<file path="src/rtl/fg_reset_sequencer.sv">
// fg_reset_sequencer
//   Consumer-side end of the DDSFG reset chain, clocked by the PLL output clock.
//   Qualifies the PLL lock flag, then releases the DDS core reset followed by the
//   DAC interface reset. On lock loss both resets are re-asserted and a relock
//   request is held towards the reset generator for a fixed time.
//
// Optional feature macro: FG_LOCK_LOSS_CNT_EN (adds o_lock_loss_cnt).
//
// Ports
//   i_fg_clk         in   1  PLL output clock (Fg_CLK), sole clock
//   i_fg_resetn      in   1  async active-low reset (Fg_RESETn)
//   i_pll_locked     in   1  PLL lock flag, asynchronous (PllLocked)
//   o_dds_resetn     out  1  active-low reset to DDS accumulator / LUT (Dds_RESETn)
//   o_dac_resetn     out  1  active-low reset to DAC interface (Dac_RESETn)
//   o_fg_ready       out  1  all stages released and running (Fg_Ready)
//   o_relock_req     out  1  PLL re-reset request after lock loss (Relock_Req)
//   o_lock_loss_cnt  out  8  saturating lock-loss count (LockLossCnt, macro only)

module fg_reset_sequencer #(
  parameter logic [15:0] LOCK_STABLE_CYC = 16'd1000,
  parameter logic [7:0]  STAGE_GAP_CYC   = 8'd16,
  parameter logic [7:0]  RELOCK_HOLD_CYC = 8'd64
) (
  input  logic       i_fg_clk,
  input  logic       i_fg_resetn,
  input  logic       i_pll_locked,
  output logic       o_dds_resetn,
  output logic       o_dac_resetn,
  output logic       o_fg_ready,
  output logic       o_relock_req
`ifdef FG_LOCK_LOSS_CNT_EN
  ,
  output logic [7:0] o_lock_loss_cnt
`endif
);

  localparam int unsigned CNT_W = 16;

  // Terminal counts: each counter runs 0..N-1 and the state advances on N-1.
  localparam logic [CNT_W-1:0] LOCK_LAST = LOCK_STABLE_CYC - 16'd1;
  localparam logic [CNT_W-1:0] GAP_LAST  = {8'd0, STAGE_GAP_CYC} - 16'd1;
  localparam logic [CNT_W-1:0] HOLD_LAST = {8'd0, RELOCK_HOLD_CYC} - 16'd1;

  typedef enum logic [2:0] {
    S_WAIT_LOCK = 3'd0,
    S_REL_DDS   = 3'd1,
    S_REL_DAC   = 3'd2,
    S_RUN       = 3'd3,
    S_LOST      = 3'd4
  } state_t;

  logic             r_sync1;
  logic             r_sync2;
  logic             w_locked;
  state_t           r_state;
  state_t           w_state_nxt;
  logic [CNT_W-1:0] r_cnt;
  logic [CNT_W-1:0] w_cnt_nxt;
  logic             r_dds_resetn;
  logic             r_dac_resetn;
  logic             r_fg_ready;
  logic             r_relock_req;
  logic             w_dds_nxt;
  logic             w_dac_nxt;
  logic             w_ready_nxt;
  logic             w_relock_nxt;
  logic             w_lost_entry;

  // Two-flop synchronizer for the asynchronous lock flag.
  always_ff @(posedge i_fg_clk or negedge i_fg_resetn) begin
    if (!i_fg_resetn) begin
      r_sync1 <= 1'b0;
      r_sync2 <= 1'b0;
    end else begin
      r_sync1 <= i_pll_locked;
      r_sync2 <= r_sync1;
    end
  end

  assign w_locked = r_sync2;

  // State, stage counter and registered outputs.
  always_ff @(posedge i_fg_clk or negedge i_fg_resetn) begin
    if (!i_fg_resetn) begin
      r_state      <= S_WAIT_LOCK;
      r_cnt        <= '0;
      r_dds_resetn <= 1'b0;
      r_dac_resetn <= 1'b0;
      r_fg_ready   <= 1'b0;
      r_relock_req <= 1'b0;
    end else begin
      r_state      <= w_state_nxt;
      r_cnt        <= w_cnt_nxt;
      r_dds_resetn <= w_dds_nxt;
      r_dac_resetn <= w_dac_nxt;
      r_fg_ready   <= w_ready_nxt;
      r_relock_req <= w_relock_nxt;
    end
  end

  // Next-state / counter logic; lock loss is checked before any stage advance.
  always_comb begin
    w_state_nxt = r_state;
    w_cnt_nxt   = r_cnt + 16'd1;
    unique case (r_state)
      S_WAIT_LOCK: begin
        if (!w_locked) begin
          w_cnt_nxt = '0;
        end else if (r_cnt == LOCK_LAST) begin
          w_state_nxt = S_REL_DDS;
          w_cnt_nxt   = '0;
        end
      end
      S_REL_DDS: begin
        if (!w_locked) begin
          w_state_nxt = S_LOST;
          w_cnt_nxt   = '0;
        end else if (r_cnt == GAP_LAST) begin
          w_state_nxt = S_REL_DAC;
          w_cnt_nxt   = '0;
        end
      end
      S_REL_DAC: begin
        if (!w_locked) begin
          w_state_nxt = S_LOST;
          w_cnt_nxt   = '0;
        end else if (r_cnt == GAP_LAST) begin
          w_state_nxt = S_RUN;
          w_cnt_nxt   = '0;
        end
      end
      S_RUN: begin
        // Counter is parked at zero while running.
        w_cnt_nxt = '0;
        if (!w_locked) begin
          w_state_nxt = S_LOST;
        end
      end
      S_LOST: begin
        // Lock flag is ignored here; the relock hold always runs to completion.
        if (r_cnt == HOLD_LAST) begin
          w_state_nxt = S_WAIT_LOCK;
          w_cnt_nxt   = '0;
        end
      end
      default: begin
        w_state_nxt = S_WAIT_LOCK;
        w_cnt_nxt   = '0;
      end
    endcase
  end

  // Output decode from the next state so outputs move on the same edge as the state.
  always_comb begin
    w_dds_nxt    = 1'b0;
    w_dac_nxt    = 1'b0;
    w_ready_nxt  = 1'b0;
    w_relock_nxt = 1'b0;
    unique case (w_state_nxt)
      S_REL_DDS: begin
        w_dds_nxt = 1'b1;
      end
      S_REL_DAC: begin
        w_dds_nxt = 1'b1;
        w_dac_nxt = 1'b1;
      end
      S_RUN: begin
        w_dds_nxt   = 1'b1;
        w_dac_nxt   = 1'b1;
        w_ready_nxt = 1'b1;
      end
      S_LOST: begin
        w_relock_nxt = 1'b1;
      end
      default: begin
        w_dds_nxt = 1'b0;
      end
    endcase
  end

  assign w_lost_entry = (w_state_nxt == S_LOST) && (r_state != S_LOST);

  assign o_dds_resetn = r_dds_resetn;
  assign o_dac_resetn = r_dac_resetn;
  assign o_fg_ready   = r_fg_ready;
  assign o_relock_req = r_relock_req;

`ifdef FG_LOCK_LOSS_CNT_EN
  logic [7:0] r_lock_loss_cnt;

  // Saturating count of LOST entries; only the block reset clears it.
  always_ff @(posedge i_fg_clk or negedge i_fg_resetn) begin
    if (!i_fg_resetn) begin
      r_lock_loss_cnt <= 8'd0;
    end else if (w_lost_entry && (r_lock_loss_cnt != 8'hFF)) begin
      r_lock_loss_cnt <= r_lock_loss_cnt + 8'd1;
    end
  end

  assign o_lock_loss_cnt = r_lock_loss_cnt;
`else
  logic w_lost_entry_unused;
  assign w_lost_entry_unused = w_lost_entry;
`endif

endmodule

</file>
<file path="config.mk">
export PLATFORM = asap7
export DESIGN_NAME = fg_reset_sequencer
export DESIGN_NICKNAME = d
export VERILOG_FILES = /design/src/rtl/fg_reset_sequencer.sv
export SDC_FILE = /design/constraint.sdc
export NUM_CORES = 1
export LEC_CHECK = 0
export BUFFER_PORTS_ARGS = -buffer_cell BUFx2_ASAP7_75t_R
export CORE_UTILIZATION = 35
export CORNER = BC
export CTS_CLUSTER_DIAMETER = 50
export DETAILED_ROUTE_END_ITERATION = 12
export PLACE_DENSITY_LB_ADDON = 0.2
export SLEW_MARGIN = 20
export SYNTH_ARGS = -nofsm -noshare
export SYNTH_HDL_FRONTEND = slang
export SYNTH_SLANG_ARGS = --single-unit
</file>
<file path="constraint.sdc">
# times in ps, capacitances in fF
create_clock -name i_fg_clk -period 240 [get_ports i_fg_clk]
set_clock_uncertainty 5 [all_clocks]
set_input_delay 60 -clock i_fg_clk [delete_from_list [all_inputs] [get_ports i_fg_clk]]
set_output_delay 60 -clock i_fg_clk [all_outputs]
set_load 3 [all_outputs]
</file>
Word-level counts from Yosys, hierarchy flattened
Cells that the tools add are included. Widths: inputs -> output; s select.

Latch bits: 0. Memory bits (writable): 0. Memories: 0. Logic and storage cells: 43. Input port bits: 3. Output and inout port bits: 4. ROM bits: 0. Flip-flop bits (word level): 25.

$lt $le $gt $ge: 0. Divide/modulo/power cells: 0. Muxes and demuxes: 19. Multiply operators: 0. Shifts and indexed selects: 0. Reductions and logical operators: 4. Equal/unequal tests: 11. Bitwise operators: 0. Add/subtract/negate cells: 1.

Operators by type and width (count): $mux 16 (5); $pmux 16 s3 (1); $mux 3 (8); $add 16x1->16 const B (1); $eq 16x10->1 const B (1); $eq 16x4->1 const B (1); $eq 16x6->1 const B (1); $pmux 3 s5 (1); $eq 3x2->1 const B (4); $eq 3x1->1 const B (2); $eq 3x3->1 const B (2); $mux 1 (4); $reduce_or 2->1 (2); $logic_not 3->1 (1); $reduce_or 3->1 (1).

Depth between registers and ports, before layout
Gate-level depths: netlist of run 1.

Depth after elaboration: 7. Depth in mapped cells: 8. Mapped depth without buffers: 5.

Worst setup path after synthesis of run 1
OpenSTA, ideal clock, no wires.

Kind: reg2reg. Start: reg r_cnt[1]. End: reg r_cnt[15]. Library setup time: 14.5 ps. Setup slack: 2.6 ps. Clock period less this slack: 237.4 ps. Arrival time: 217.9 ps. Path buffers: 1. Cell stages (with the launch flop): 7. Required time: 220.5 ps. Cell sequence: DFFASRHQNx1 -> OR5x1 -> BUFx3 -> OR5x1 -> OR4x1 -> XOR2x2 -> AND2x4.

Word-level cells in the longest chain between the ends: 4. Elaborated cells on any way between the ends: 10. Those cells by class: 1 x add/sub; 3 x eq/ne; 6 x mux.

RTL lines: from (decl) (line 57) `logic [CNT_W-1:0] r_cnt;`; from (signal assigned) (line 93) `r_cnt <= w_cnt_nxt;`; $add 16x1->16, or another cell as far along (line 104) `w_cnt_nxt = r_cnt + 16'd1;`; $mux 16, on equally long branches (line 109, 118, 127); $mux 16, on equally long branches (line 107, 115); $pmux 16 s3 * (line 105) `unique case (r_state)`; net w_cnt_nxt[15] (line 58) `logic [CNT_W-1:0] w_cnt_nxt;`.

Mark *: on every way through the listed nets, which the timed path passes. The rest lies on a longest branch.

Final worst setup path of run 1
Start: reg r_cnt[1]. End: reg r_cnt[12].

Same word-level chain as after synthesis.

==> run summary, run 1 <==
The flow ran to the end, and the final reports show no timing, DRC or antenna violations. The number of clock buffers added by TritonCTS is 3. The worst hold path begins at i_pll_locked. Ranked by instance count, the synthesized netlist is headed by DFFASRHQNx1, INVx1, AND3x1, OR3x1, AND2x2. Setup violations remaining at the end of the flow were counted as 0. For the total routing resource utilization after global routing, the log shows 4.31%. After synthesis the netlist holds a flip-flop and latch count of 23.

For the leakage power total, the log shows 10.0 nW. For the count of pins on the block boundary, the log shows 7. The count of nets left with antenna violations once routing finished came out at 0. The relative area change from synthesis to final layout is 19.4%. Wire segments on M3 add up to 126 µm in the final route. In this run switching power makes up 29.6% of total power.

The site row count was 25; the via count was 1075. The net count of the finished layout is 151. The part of the cycle the worst path needs was 93.4%; the routed wire length was 254 µm. The logs give 0 for the total inserted antenna cells and 0.0578 mW for the net switching power of the design. The die covers 82.5 µm². The width of the chip was 9.08 µm; the overall power after layout was 0.195 mW.

The share of the synthesized area in the top cell type works out to 49.7%. The number of vias per cell after detailed routing came out at 5.46. The tools report the portion of total power attributed to sequential cells as 44.9%. STA classifies the critical path startpoint as a flop. The initial utilization of the core area, before any placement, comes to 37.0%. TritonCTS built the clock tree.

For the number of slew-limit violations in the final report, the log shows 0. The minimum clock period after layout is 224 ps. The areal power density over the cells works out to 9320 mW/mm².

The number of buffers added for setup after CTS came out at 0. The number of gates resized after CTS was 0. In this run the worst hold path is classified as input pin to flop.

For the worst setup path, the data arrival time is 254 ps. Internal power comes to 0.137 mW. Setup repair after global routing left no endpoint under its margin.

The DRC violation total after the first TritonRoute iteration is 15. The die boundary height was 9.08 µm; the clock latency on the worst-skew pair was 36 ps. In this run the clock root is driven by a BUFx2. The logs give 27 for the number of distinct library cells after synthesis and 1 for the total of warnings raised by yosys.

The detail-routed net length per standard cell is 1.29 µm. The count of buffers added on input and output ports is 6. The tools report the final RePlAce weighted congestion as 0.486.

A synthesized cell averages 0.154 µm². For the number of hold violations in the final report, the log shows 0. For the detailed-routing iteration count for the pre-antenna-repair pass, the log shows 2.

The clock network is responsible for 45.7% of the overall power. After Yosys synthesis, and, or, nand and nor cells account for 29.8% of the synthesized area. For the maximum number of pins on one net before global-route repair, the log shows 24. For the number of global-route vias before repair, the log shows 1010.

The worst setup path is captured at a flop. After Yosys synthesis, full adders, half adders and majority gates account for 0.748% of the synthesized area. By area the synthesized netlist is led by DFFASRHQNx1, XOR2x2, AND3x1. For this run the aggregate overflow at the end of global routing stands at 0.

Of all nets on the critical path, the largest fanout is 16. By area, the combinational part of the netlist is dominated by simple AND/OR/NAND/NOR gates. The core area came out at 47.4 µm². The startpoint identified for the worst register-to-register timing path is r_cnt[1]$_DFF_PN0_.

Clock-pin slew was measured on the worst setup and hold paths at 29 ps. The cell count after synthesis is 114. The synthesized-area fraction occupied by xor and xnor cells was 6.40%. The M4 layer wire length in the routed design came out at 14 µm. The slew at the pin with the worst max-slew slack works out to 80.6 ps. The portion of total power attributed to combinational logic was 9.5%; the normalized max-slew margin was 74.8%. Counting flops with an async set or reset pin after synthesis yields a share of 100%. The longest clock path from root to sink contains 2 buffers. Critical path class: flop to flop. IR analysis of the VDD net gives a maximum drop of 2.62 mV. The deepest level of the CTS H-tree was 1; the max-capacitance violation count was 0. Adding up every negative setup slack in the final design gives 0 ps. The first global-routing pass estimated 445 µm of wire. The library cell with the highest instance count after synthesis is DFFASRHQNx1. Routed signal wires occupy layers up through M5. The tools report the launch point of the critical path as r_cnt[1]$_DFF_PN0_. The mapped netlist covers 17.6 µm². Detailed placement ended at an HPWL of 193 µm. For the worst setup path, the data required time is 270 ps. The number of buffers inserted by hold repair at cts was 0. Sequential cells were found to cover 49.7% of the synthesized design area.

Predominant post-synthesis flop cell: DFFASRHQNx1. After detailed routing, the number of remaining DRC violations is 0. The compound-cell area share of the yosys netlist was 7.14%.

The clock drives 23 sinks. Of the cells placed in the final design, the portion with a size suffix greater than 1 is 26.5%. Derived from the worst setup path, the maximum achievable clock frequency is 4.46 GHz. Summed over all instances, the cell type with the most area after synthesis is DFFASRHQNx1. The detailed router put a total of 107 µm of wire on M2.
registers in the layout, indices dropped and copies added, names as in the netlist:
signal and flops:
o_dds_resetn 1, o_relock_req 1, r_cnt 16, o_fg_ready 1
r_state 2, r_sync2 1, r_sync1 1
cells in the final DEF (no fill, tap or decap), types with 3 or more instances in the layout:
master,Yosys,routed
OR3x1,9,9
NAND2x1,6,6
BUFx2,4,9
AND2x2,7,7
BUFx3,2,8
TIEHIx1,1,23
AND3x1,9,9
XOR2x2,6,6
NOR2x1,5,5
AND4x1,6,6
INVx1,10,10
OR5x1,3,3
OAI21x1,6,6
DFFASRHQNx1,23,23
logic make-up (layout without fill, tap and decap cells):
kind of cell / Yosys count / count (layout)
AND/OR/NAND/NOR: 54 / 54
flip-flops: 23 / 23
buffers and inverters: 17 / 28
AO/OA/AOI/OAI: 11 / 11
XOR/XNOR: 7 / 7
adder cells (fa/ha/maj): 1 / 1
other: 1 / 23
critical path, cell delays in order (launching register included):
cell         delay [ps]
DFFASRHQNx1          48
BUFx3                20
OR3x1                27
OR5x1                38
OA21x2               19
OR3x2                40
AND2x2               24
cell type report:
| type | instances | area (µm²) |
|---|---|---|
| Sequential cell | 23 | 8.72 |
| Tap cell | 50 | 1.46 |
| Timing Repair Buffer | 14 | 1.14 |
| Tie cell | 23 | 1.01 |
| Inverter | 10 | 0.437 |
| Multi-Input combinational cell | 73 | 7.74 |
| Fill cell | 238 | 26.4 |
| Clock buffer | 4 | 0.452 |
worst paths after layout:
check	to	slack [ps]	depth (start not counted)
setup / recovery	r_cnt[12]$_DFF_PN0_	16	6
hold / removal	r_sync1$_DFF_PN0_	14	1
setup reg to reg	r_cnt[12]$_DFF_PN0_	16	6
hold reg to reg	r_sync2$_DFF_PN0_	27	1
max in group asynchronous	r_cnt[6]$_DFF_PN0_	184	1
min in group asynchronous	o_dds_resetn$_DFF_PN0_	24	1
metal layers:
metal / global-route usage [%] / up-vias
M7: 0 / -
M5: 1.52 / 0
M4: 1.14 / 9
M3: 8.18 / 40
M1: - / 428
M2: 10.2 / 598
M6: 0 / 0
through the flow:
step	utilization, %	setup slack, ps	std cells	hold WS [ps]	cell area [µm²]
after CTS	44.2	16.9	197	13.7	21.0
after detailed placement	43.3	19.5	193	26.6	20.5
final	44.2	15.8	197	14.4	21.0
after global placement	43.3	19.9	193	26.0	20.5
after floorplan	-	2.55	136	25.8	18.5
after global routing	44.2	11.8	197	11.8	21.0
power groups by stage:
| stage | clock network (mW) | registers, mW | logic, mW |
|---|---|---|---|
| after floorplan | 0 | 0.0903 | 0.0138 |
| after global placement | 0 | 0.0904 | 0.0184 |
| after detailed placement | 0 | 0.0904 | 0.0185 |
| after CTS | 0.0915 | 0.0876 | 0.0185 |
| after global routing | 0.0955 | 0.0879 | 0.0195 |
| final | 0.0892 | 0.0876 | 0.0185 |
No activity file was read; power rests on OpenSTA's default activity.
==> run 2: changes to the inputs <==
==> constraint.sdc (replaced) <==
# times in ps, capacitances in fF
create_clock -name i_fg_clk -period 240 [get_ports i_fg_clk]
set_clock_uncertainty 5 [all_clocks]
set_input_delay 24 -clock i_fg_clk [delete_from_list [all_inputs] [get_ports i_fg_clk]]
set_output_delay 24 -clock i_fg_clk [all_outputs]
set_load 3 [all_outputs]
==> run 2 against run 1 <==
  * Register-to-register slack barely moved
  * Power grew 0.87%
  * Global-route usage stayed put
  * Critical path depth stayed put
  * Via count grew 2.6%
  * Sequential power barely moved
  * Maximum frequency is essentially flat
  * Critical path type unchanged
  * Critical endpoint unchanged
  * Largest power group unchanged
==> run summary, run 2 (synthesis gave the netlist of run 1 again) <==
The run finished with clean final reports. The minimum hold slack was 10.5 ps (-3.87 ps); the required time of the critical path was 269 ps (about the same). The signal on the critical path passes through BUFx3 > OR3x1 > OR5x1 > OA21x2 > OR3x2 > AND2x2. The final RePlAce weighted congestion came out at 0.486 (unchanged). The logs give 0 (unchanged) for the number of hold violations in the final report and 0 (unchanged) for the max-capacitance violation count. For the final total negative setup slack, the log shows 0 ps (unchanged). The flip-flop count of the largest register, all copies and words added was 16 (unchanged). Fraction of final layout cells sized beyond drive strength 1: 28.9% (+2.4 points). The maximum clock path buffer count was 2 (unchanged); the width of the chip was 9.08 µm (unchanged). Half-perimeter wire length after placement: 193 µm (unchanged). The M4 layer wire length in the routed design came out at 16 µm (+14%). The relative area change from synthesis to final layout was 21.4%. The overall power after layout is 0.197 mW (+0.87%).

The run gives 0 (unchanged) as the count of unresolved DRC violations after routing. The worst setup path is launched from a flop. The areal power density over the cells was 9240 mW/mm² (-0.86%). TritonCTS buffer count: 3 (unchanged).

The number of nets at the end of the flow was 156 (+3.3%). The routed wire length is 256 µm (+0.79%), and the site row count is 25 (unchanged). For the DRC violation total after the first TritonRoute iteration, the log shows 16 (+1). The logs give 127 µm (+0.79%) for the length of routed M3 wiring and 2 (unchanged) for the detailed-routing iteration count for the pre-antenna-repair pass. Fmax: 4.46 GHz (about the same).

The cell total after placement is 193 (unchanged). Counting flops per register, the top entry is r_cnt. Among cell families on the critical path, the largest total delay comes from simple AND/OR/NAND/NOR gates. The detail-routed net length per standard cell was 1.27 µm (-1.7%). The tools report the post-cts gate resize count as 0 (unchanged). The largest registers in the layout are r_cnt (16), r_state (2). The logs give 0 (unchanged) for the number of slew-limit violations in the final report and 238 (unchanged) for the number of inserted filler cells in the final layout. The top cell types in the final layout, fill and taps aside, are DFFASRHQNx1, TIEHIx1, BUFx2, INVx1. The wire length on M2 is 106 µm (-0.93%). The core area is 47.4 µm² (unchanged). The logs give 445 µm (unchanged) for the first-pass GRT wire length and 10.2 nW (+2.2%) for the leakage power total.

The setup path with the least slack is of type flop to flop. Normalized max-slew margin: 75.0% (+0.16 points). The final number of setup-violating endpoints is 0 (unchanged), and the leftover overflow at the end of global routing is 0 (unchanged). The die boundary height is 9.08 µm (unchanged), and the initial core utilization is 37.0% (unchanged). For the number of cells in the finished layout apart from fillers, the log shows 202 (+2.5%). The path class of the tightest hold or removal check is input pin to async pin.

TritonCTS built the clock tree. Signal routing reaches up to M5. The number of port buffers is 6 (unchanged), and the slew at the pin with the worst max-slew slack is 80.1 ps (-0.506 ps).

The number of vias per cell after detailed routing is 5.46 (about the same), and the worst-case register-to-register setup slack is 16 ps (about the same). The TritonCTS sink count came out at 23 (unchanged). Area of the multi-input gates: 7.74 µm² (unchanged).

Minimum setup slack in the final design: 15.6 ps (-0.178 ps). The end-of-flow core utilization was 45.0% (+0.77 points); the worst path buffer plus inverter count was 1 (unchanged). The part of the cycle the worst path needs is 93.5% (about the same), and the residual antenna-violating net count after detailed routing is 0 (unchanged). For the data arrival time of the worst path, the log shows 254 ps (about the same). The maximum number of pins on one net before global-route repair is 24 (unchanged).

The run gives 36 ps (about the same) as the clock latency on the worst-skew pair. For the peak supply drop, the log shows 2.62 mV (about the same). The total routing resource utilization after global routing is 4.31% (unchanged), and the standard cell area after detailed placement is 20.5 µm² (unchanged).

The clock-pin slew on the worst setup and hold paths is 29 ps (about the same). The critical path's slowest cell was DFFASRHQNx1. The final design area excluding fillers was 21.3 µm² (+1.7%); the via count was 1103 (+2.6%).

STA classifies the critical path endpoint as a flop. Die area: 82.5 µm² (unchanged). The tools report the total inserted antenna cells as 0 (unchanged). The cell sitting at the root of the clock tree is a BUFx2. The maximum net fanout on the critical path is 16 (unchanged), and the area taken by flip-flops and latches is 8.72 µm² (unchanged).

The minimum clock period after layout was 224 ps (+0.178 ps); the number of global-route vias before repair was 1020 (+0.99%). The tools report the count of pins on the block boundary as 7 (unchanged). Setup repair after global routing left no endpoint under its margin.

The deepest level of the CTS H-tree came out at 1 (unchanged). The delay of the slowest critical-path stage is 48 ps (about the same). The tools report the post-place setup slack as 19.5 ps (unchanged).
-- run 2: changes by cell type in the layout (fill, tap and decap cells not counted), sizes merged --
| cell | previous run | this run |
|---|---|---|
| BUF | 18 | 23 |
-- run 2: worst paths after layout --
| kind | startpoint | endpoint | depth (start not counted) |
|---|---|---|---|
| max | r_cnt[1]$_DFF_PN0_ | r_cnt[12]$_DFF_PN0_ | 6 |
| min | i_fg_resetn | o_dds_resetn$_DFF_PN0_ | 3 |
| max reg2reg | r_cnt[1]$_DFF_PN0_ | r_cnt[12]$_DFF_PN0_ | 6 |
| min reg2reg | r_sync1$_DFF_PN0_ | r_sync2$_DFF_PN0_ | 1 |
| max in group asynchronous | i_fg_resetn | r_cnt[6]$_DFF_PN0_ | 3 |
| min in group i_fg_clk | i_pll_locked | r_sync1$_DFF_PN0_ | 4 |
-- run 2: layout make-up --
class / instances / share of cell area (%)
repair buffers: 19 / 7.05
clock buffers: 4 / 2.12
well taps: 50 / 6.84
flip-flops and latches: 23 / 40.9
inverters: 10 / 2.05
tie cells: 23 / 4.72
multi-input cells: 73 / 36.3
-- run 2: routing by layer --
metal | vias up | global-route usage [%]
M7 | - | 0
M6 | 0 | 0
M5 | 0 | 1.52
M4 | 9 | 1.29
M3 | 47 | 8.18
M2 | 609 | 10.0
M1 | 438 | -
-- run 2: power by group --
| part | total, mW | internal (mW) | switching (mW) | leakage [nW] |
|---|---|---|---|---|
| combinational | 0.0202 | 0.00813 | 0.0120 | 7.51 |
| sequential | 0.0876 | 0.0853 | 0.00223 | 2.35 |
| clock | 0.0892 | 0.0453 | 0.0438 | 0.359 |
-- run 2: worst register-to-register path, delay by kind of cell (launching register included) --
family	cells	stage delay [ps]
compound gates	1	20
flops	1	48
simple gates	4	131
buf+inv	1	20
-- run 2: repair_timing --
| item | 4_1_cts | 5_1_grt |
|---|---|---|
| hold buffers | 3 | 2 |
| hold endpoints to repair | 24 | 4 |
| setup buffers | 0 | 0 |
==> run 3: changes to the inputs <==
--- a/config.mk
+++ b/config.mk
@@ -6,9 +6,10 @@
 export NUM_CORES = 1
 export LEC_CHECK = 0
 export BUFFER_PORTS_ARGS = -buffer_cell BUFx2_ASAP7_75t_R
+export CORE_ASPECT_RATIO = 1.4
 export CORE_UTILIZATION = 35
 export CORNER = BC
-export CTS_CLUSTER_DIAMETER = 50
+export CTS_CLUSTER_DIAMETER = 25
 export DETAILED_ROUTE_END_ITERATION = 12
 export PLACE_DENSITY_LB_ADDON = 0.2
 export SLEW_MARGIN = 20
==> run 3 against run 2 <==
  * Wire length increased by 8.6%
  * Sequential power increased by 0.6%
  * Non-clock buffer count is 2 lower
  * First-iteration DRC count down 38%
  * Global-route usage increased by 0.099 points
  * Core utilization down 0.71 points
  * Sequential share of layout area about the same
  * Worst setup slack improved by 1.6 ps
  * Count of clock-buffer cells in the layout unchanged
  * Worst hold slack got worse by 9.0 ps
  * Register-to-register slack better by 2 ps
  * Die area is 0.48% higher
==> run summary, run 3 (synthesis gave the netlist of run 1 again) <==
For the TritonCTS sink count, the log shows 23 (unchanged). The overall power after layout was 0.172 mW (-13%). STA classifies the critical path endpoint as a flop. The logs give 76.2% (+1.2 points) for the normalized max-slew margin and 4.49 GHz (+0.71%) for the fmax. For the maximum number of pins on one net before global-route repair, the log shows 24 (unchanged). The number of hold violations in the final report is 0 (unchanged), and the die boundary height is 10.4 µm (+14%).

The maximum net fanout on the critical path came out at 16 (unchanged). The flip-flop count of the largest register, all copies and words added came out at 16 (unchanged). The run finished with clean final reports. The delay of the slowest critical-path stage is 58 ps (+10 ps), and the clock-pin slew on the worst setup and hold paths is 28 ps (about the same). In the final layout, the registers with the most flip-flops are r_cnt (16), r_state (2).

The tools report the deepest level of the CTS H-tree as 1 (unchanged). The library cells used most frequently in the layout, excluding fill and tap cells, are DFFASRHQNx1, TIEHIx1, BUFx2, INVx1. The number of vias per cell after detailed routing was 5.32 (-2.6%); the residual antenna-violating net count after detailed routing was 0 (unchanged). The run gives 0 (unchanged) as the count of unresolved DRC violations after routing. The tools report the initial core utilization as 36.5% (-0.56 points).

The max-capacitance violation count came out at 0 (unchanged). The number of slew-limit violations in the final report is 0 (unchanged). The site row count is 30 (+20%), and the critical path depth is 6 (unchanged). The worst hold path belongs to the class input pin to async pin. The tools report the maximum clock path buffer count as 2 (unchanged). The start of the worst register-to-register path is r_cnt[2]$_DFF_PN0_. The required time of the critical path was 268 ps (about the same); the total routing resource utilization after global routing was 4.40% (+0.099 points). The count of pins on the block boundary was 7 (unchanged); the minimum hold slack was 1.50 ps (-9.03 ps). The tools report the number of global-route vias before repair as 1058 (+3.7%).

The kind of start point of the critical path is a flop. The run gives 10 (-6) as the DRC violation total after the first TritonRoute iteration. The peak supply drop is 1.95 mV (-26%).

The critical path starts at r_cnt[2]$_DFF_PN0_. By startpoint and endpoint, the worst setup path is classified as flop to flop. Leftover overflow at the end of global routing: 0 (unchanged). For the data arrival time of the worst path, the log shows 251 ps (-3 ps). The final total negative setup slack was 0 ps (unchanged).

The final number of setup-violating endpoints was 0 (unchanged); the total inserted antenna cells was 0 (unchanged). Slew at the pin with the worst max-slew slack: 76.2 ps (-3.87 ps). The tree is rooted in a BUFx2. The tools report the half-perimeter wire length after placement as 214 µm (+11%). The worst-case register-to-register setup slack was 17 ps (+2 ps); the leakage power total was 9.96 nW (-2.5%). TritonCTS built the clock tree. The width of the chip came out at 7.99 µm (-12%). The detail-routed net length per standard cell is 1.32 µm (+4.5%), and the via count is 1117 (+1.3%).

The tools report the number of buffers added for setup after CTS as 0 (unchanged). Setup repair after global routing left no endpoint under its margin. The largest delay contributor family on the critical path is simple AND/OR/NAND/NOR gates.

Areal power density over the cells: 8070 mW/mm² (-13%). The logs give 0 (unchanged) for the post-cts gate resize count and 154 (-1.3%) for the number of nets at the end of the flow. The register with the most flip-flops in the final layout is r_cnt. The detailed-routing iteration count for the pre-antenna-repair pass was 2 (unchanged). The number of port buffers works out to 6 (unchanged). The clock latency on the worst-skew pair was 35 ps (about the same); the core area was 48.1 µm² (+1.5%).

The tools report the capture point of the worst reg-to-reg path as r_cnt[10]$_DFF_PN0_. The run gives 270 (+13%) as the number of inserted filler cells in the final layout. The relative area change from synthesis to final layout was 21.3% (about the same); the TritonCTS buffer count was 3 (unchanged). The die area came out at 82.9 µm² (+0.48%).

The critical path's slowest cell was DFFASRHQNx1. The fraction of final layout cells sized beyond drive strength 1 works out to 28.0% (-0.95 points). The routed wire length is 278 µm (+8.6%), and the first-pass GRT wire length is 472 µm (+6.1%). The part of the cycle the worst path needs works out to 92.8% (-0.66 points).

The critical path goes through OR5x1 > BUFx3 > NOR2x1 > AOI211x1 > OR3x2 > AND2x2. The minimum clock period after layout works out to 223 ps (-1.59 ps). The logic depth of the worst register-to-register path is 6 (unchanged).

The worst path buffer plus inverter count works out to 1 (unchanged). The run gives 0.479 (-1.4%) as the final RePlAce weighted congestion.
-- run 3: where the power goes --
part	internal [mW]	switching, mW	total (mW)	leakage (nW)
clock	0.0224	0.0427	0.0651	0.174
combinational	0.00718	0.0115	0.0187	7.44
sequential	0.0853	0.00273	0.0881	2.35
total	0.115	0.0569	0.172	9.96
-- run 3: worst register-to-register path, delay by kind of cell (launching register included) --
kind	cells	stage delay, ps
and+or+nand+nor	4	121
DFF	1	58
buffers and inverters	1	20
AOI/OAI and AO/OA	1	17
-- run 3: through the flow --
stage                     worst slack [ps]  instance area, µm²  util (%)  instances
after global routing                  11.3                21.3      44.3        210
after global placement                19.8                20.8      43.2        203
after floorplan                       2.55                18.5         -        136
final                                 17.2                21.3      44.3        210
after detailed placement              20.8                20.8      43.2        203
after CTS                             17.9                21.3      44.3        210
-- run 3: repair_timing --
item / in CTS / in global routing
setup endpoints to repair: 0 / 0
hold endpoints to repair: 24 / 0
hold buffers: 3 / 0
-- run 3: cell type report --
cell class                 count  area, µm²  area share, %
inverter                      10      0.437           2.05
sequential                    23       8.72           40.9
tie                           23       1.01           4.72
timing repair buffer          17       1.36           6.37
multi-input combinational     73       7.74           36.3
tap                           60       1.75           8.21
clock buffer                   4      0.292           1.37
-- run 3: layer usage --
metal  GRT usage (%)  vias up  wire (µm)
M7                 0        -          0
M6                 0        0          0
M5              1.79        0          6
M4             0.978        6         10
M3              10.0       36        158
M2              8.49      641        102
M1                 -      434          -
-- run 3: how the worst max path moves through the flow --
stage / to
3_3_place_gp: r_cnt[15]$_DFF_PN0_
6_report: r_cnt[10]$_DFF_PN0_
5_1_grt: r_cnt[10]$_DFF_PN0_
4_1_cts: r_cnt[15]$_DFF_PN0_
3_5_place_dp: r_cnt[15]$_DFF_PN0_
2_1_floorplan: r_cnt[15]$_DFF_PN0_
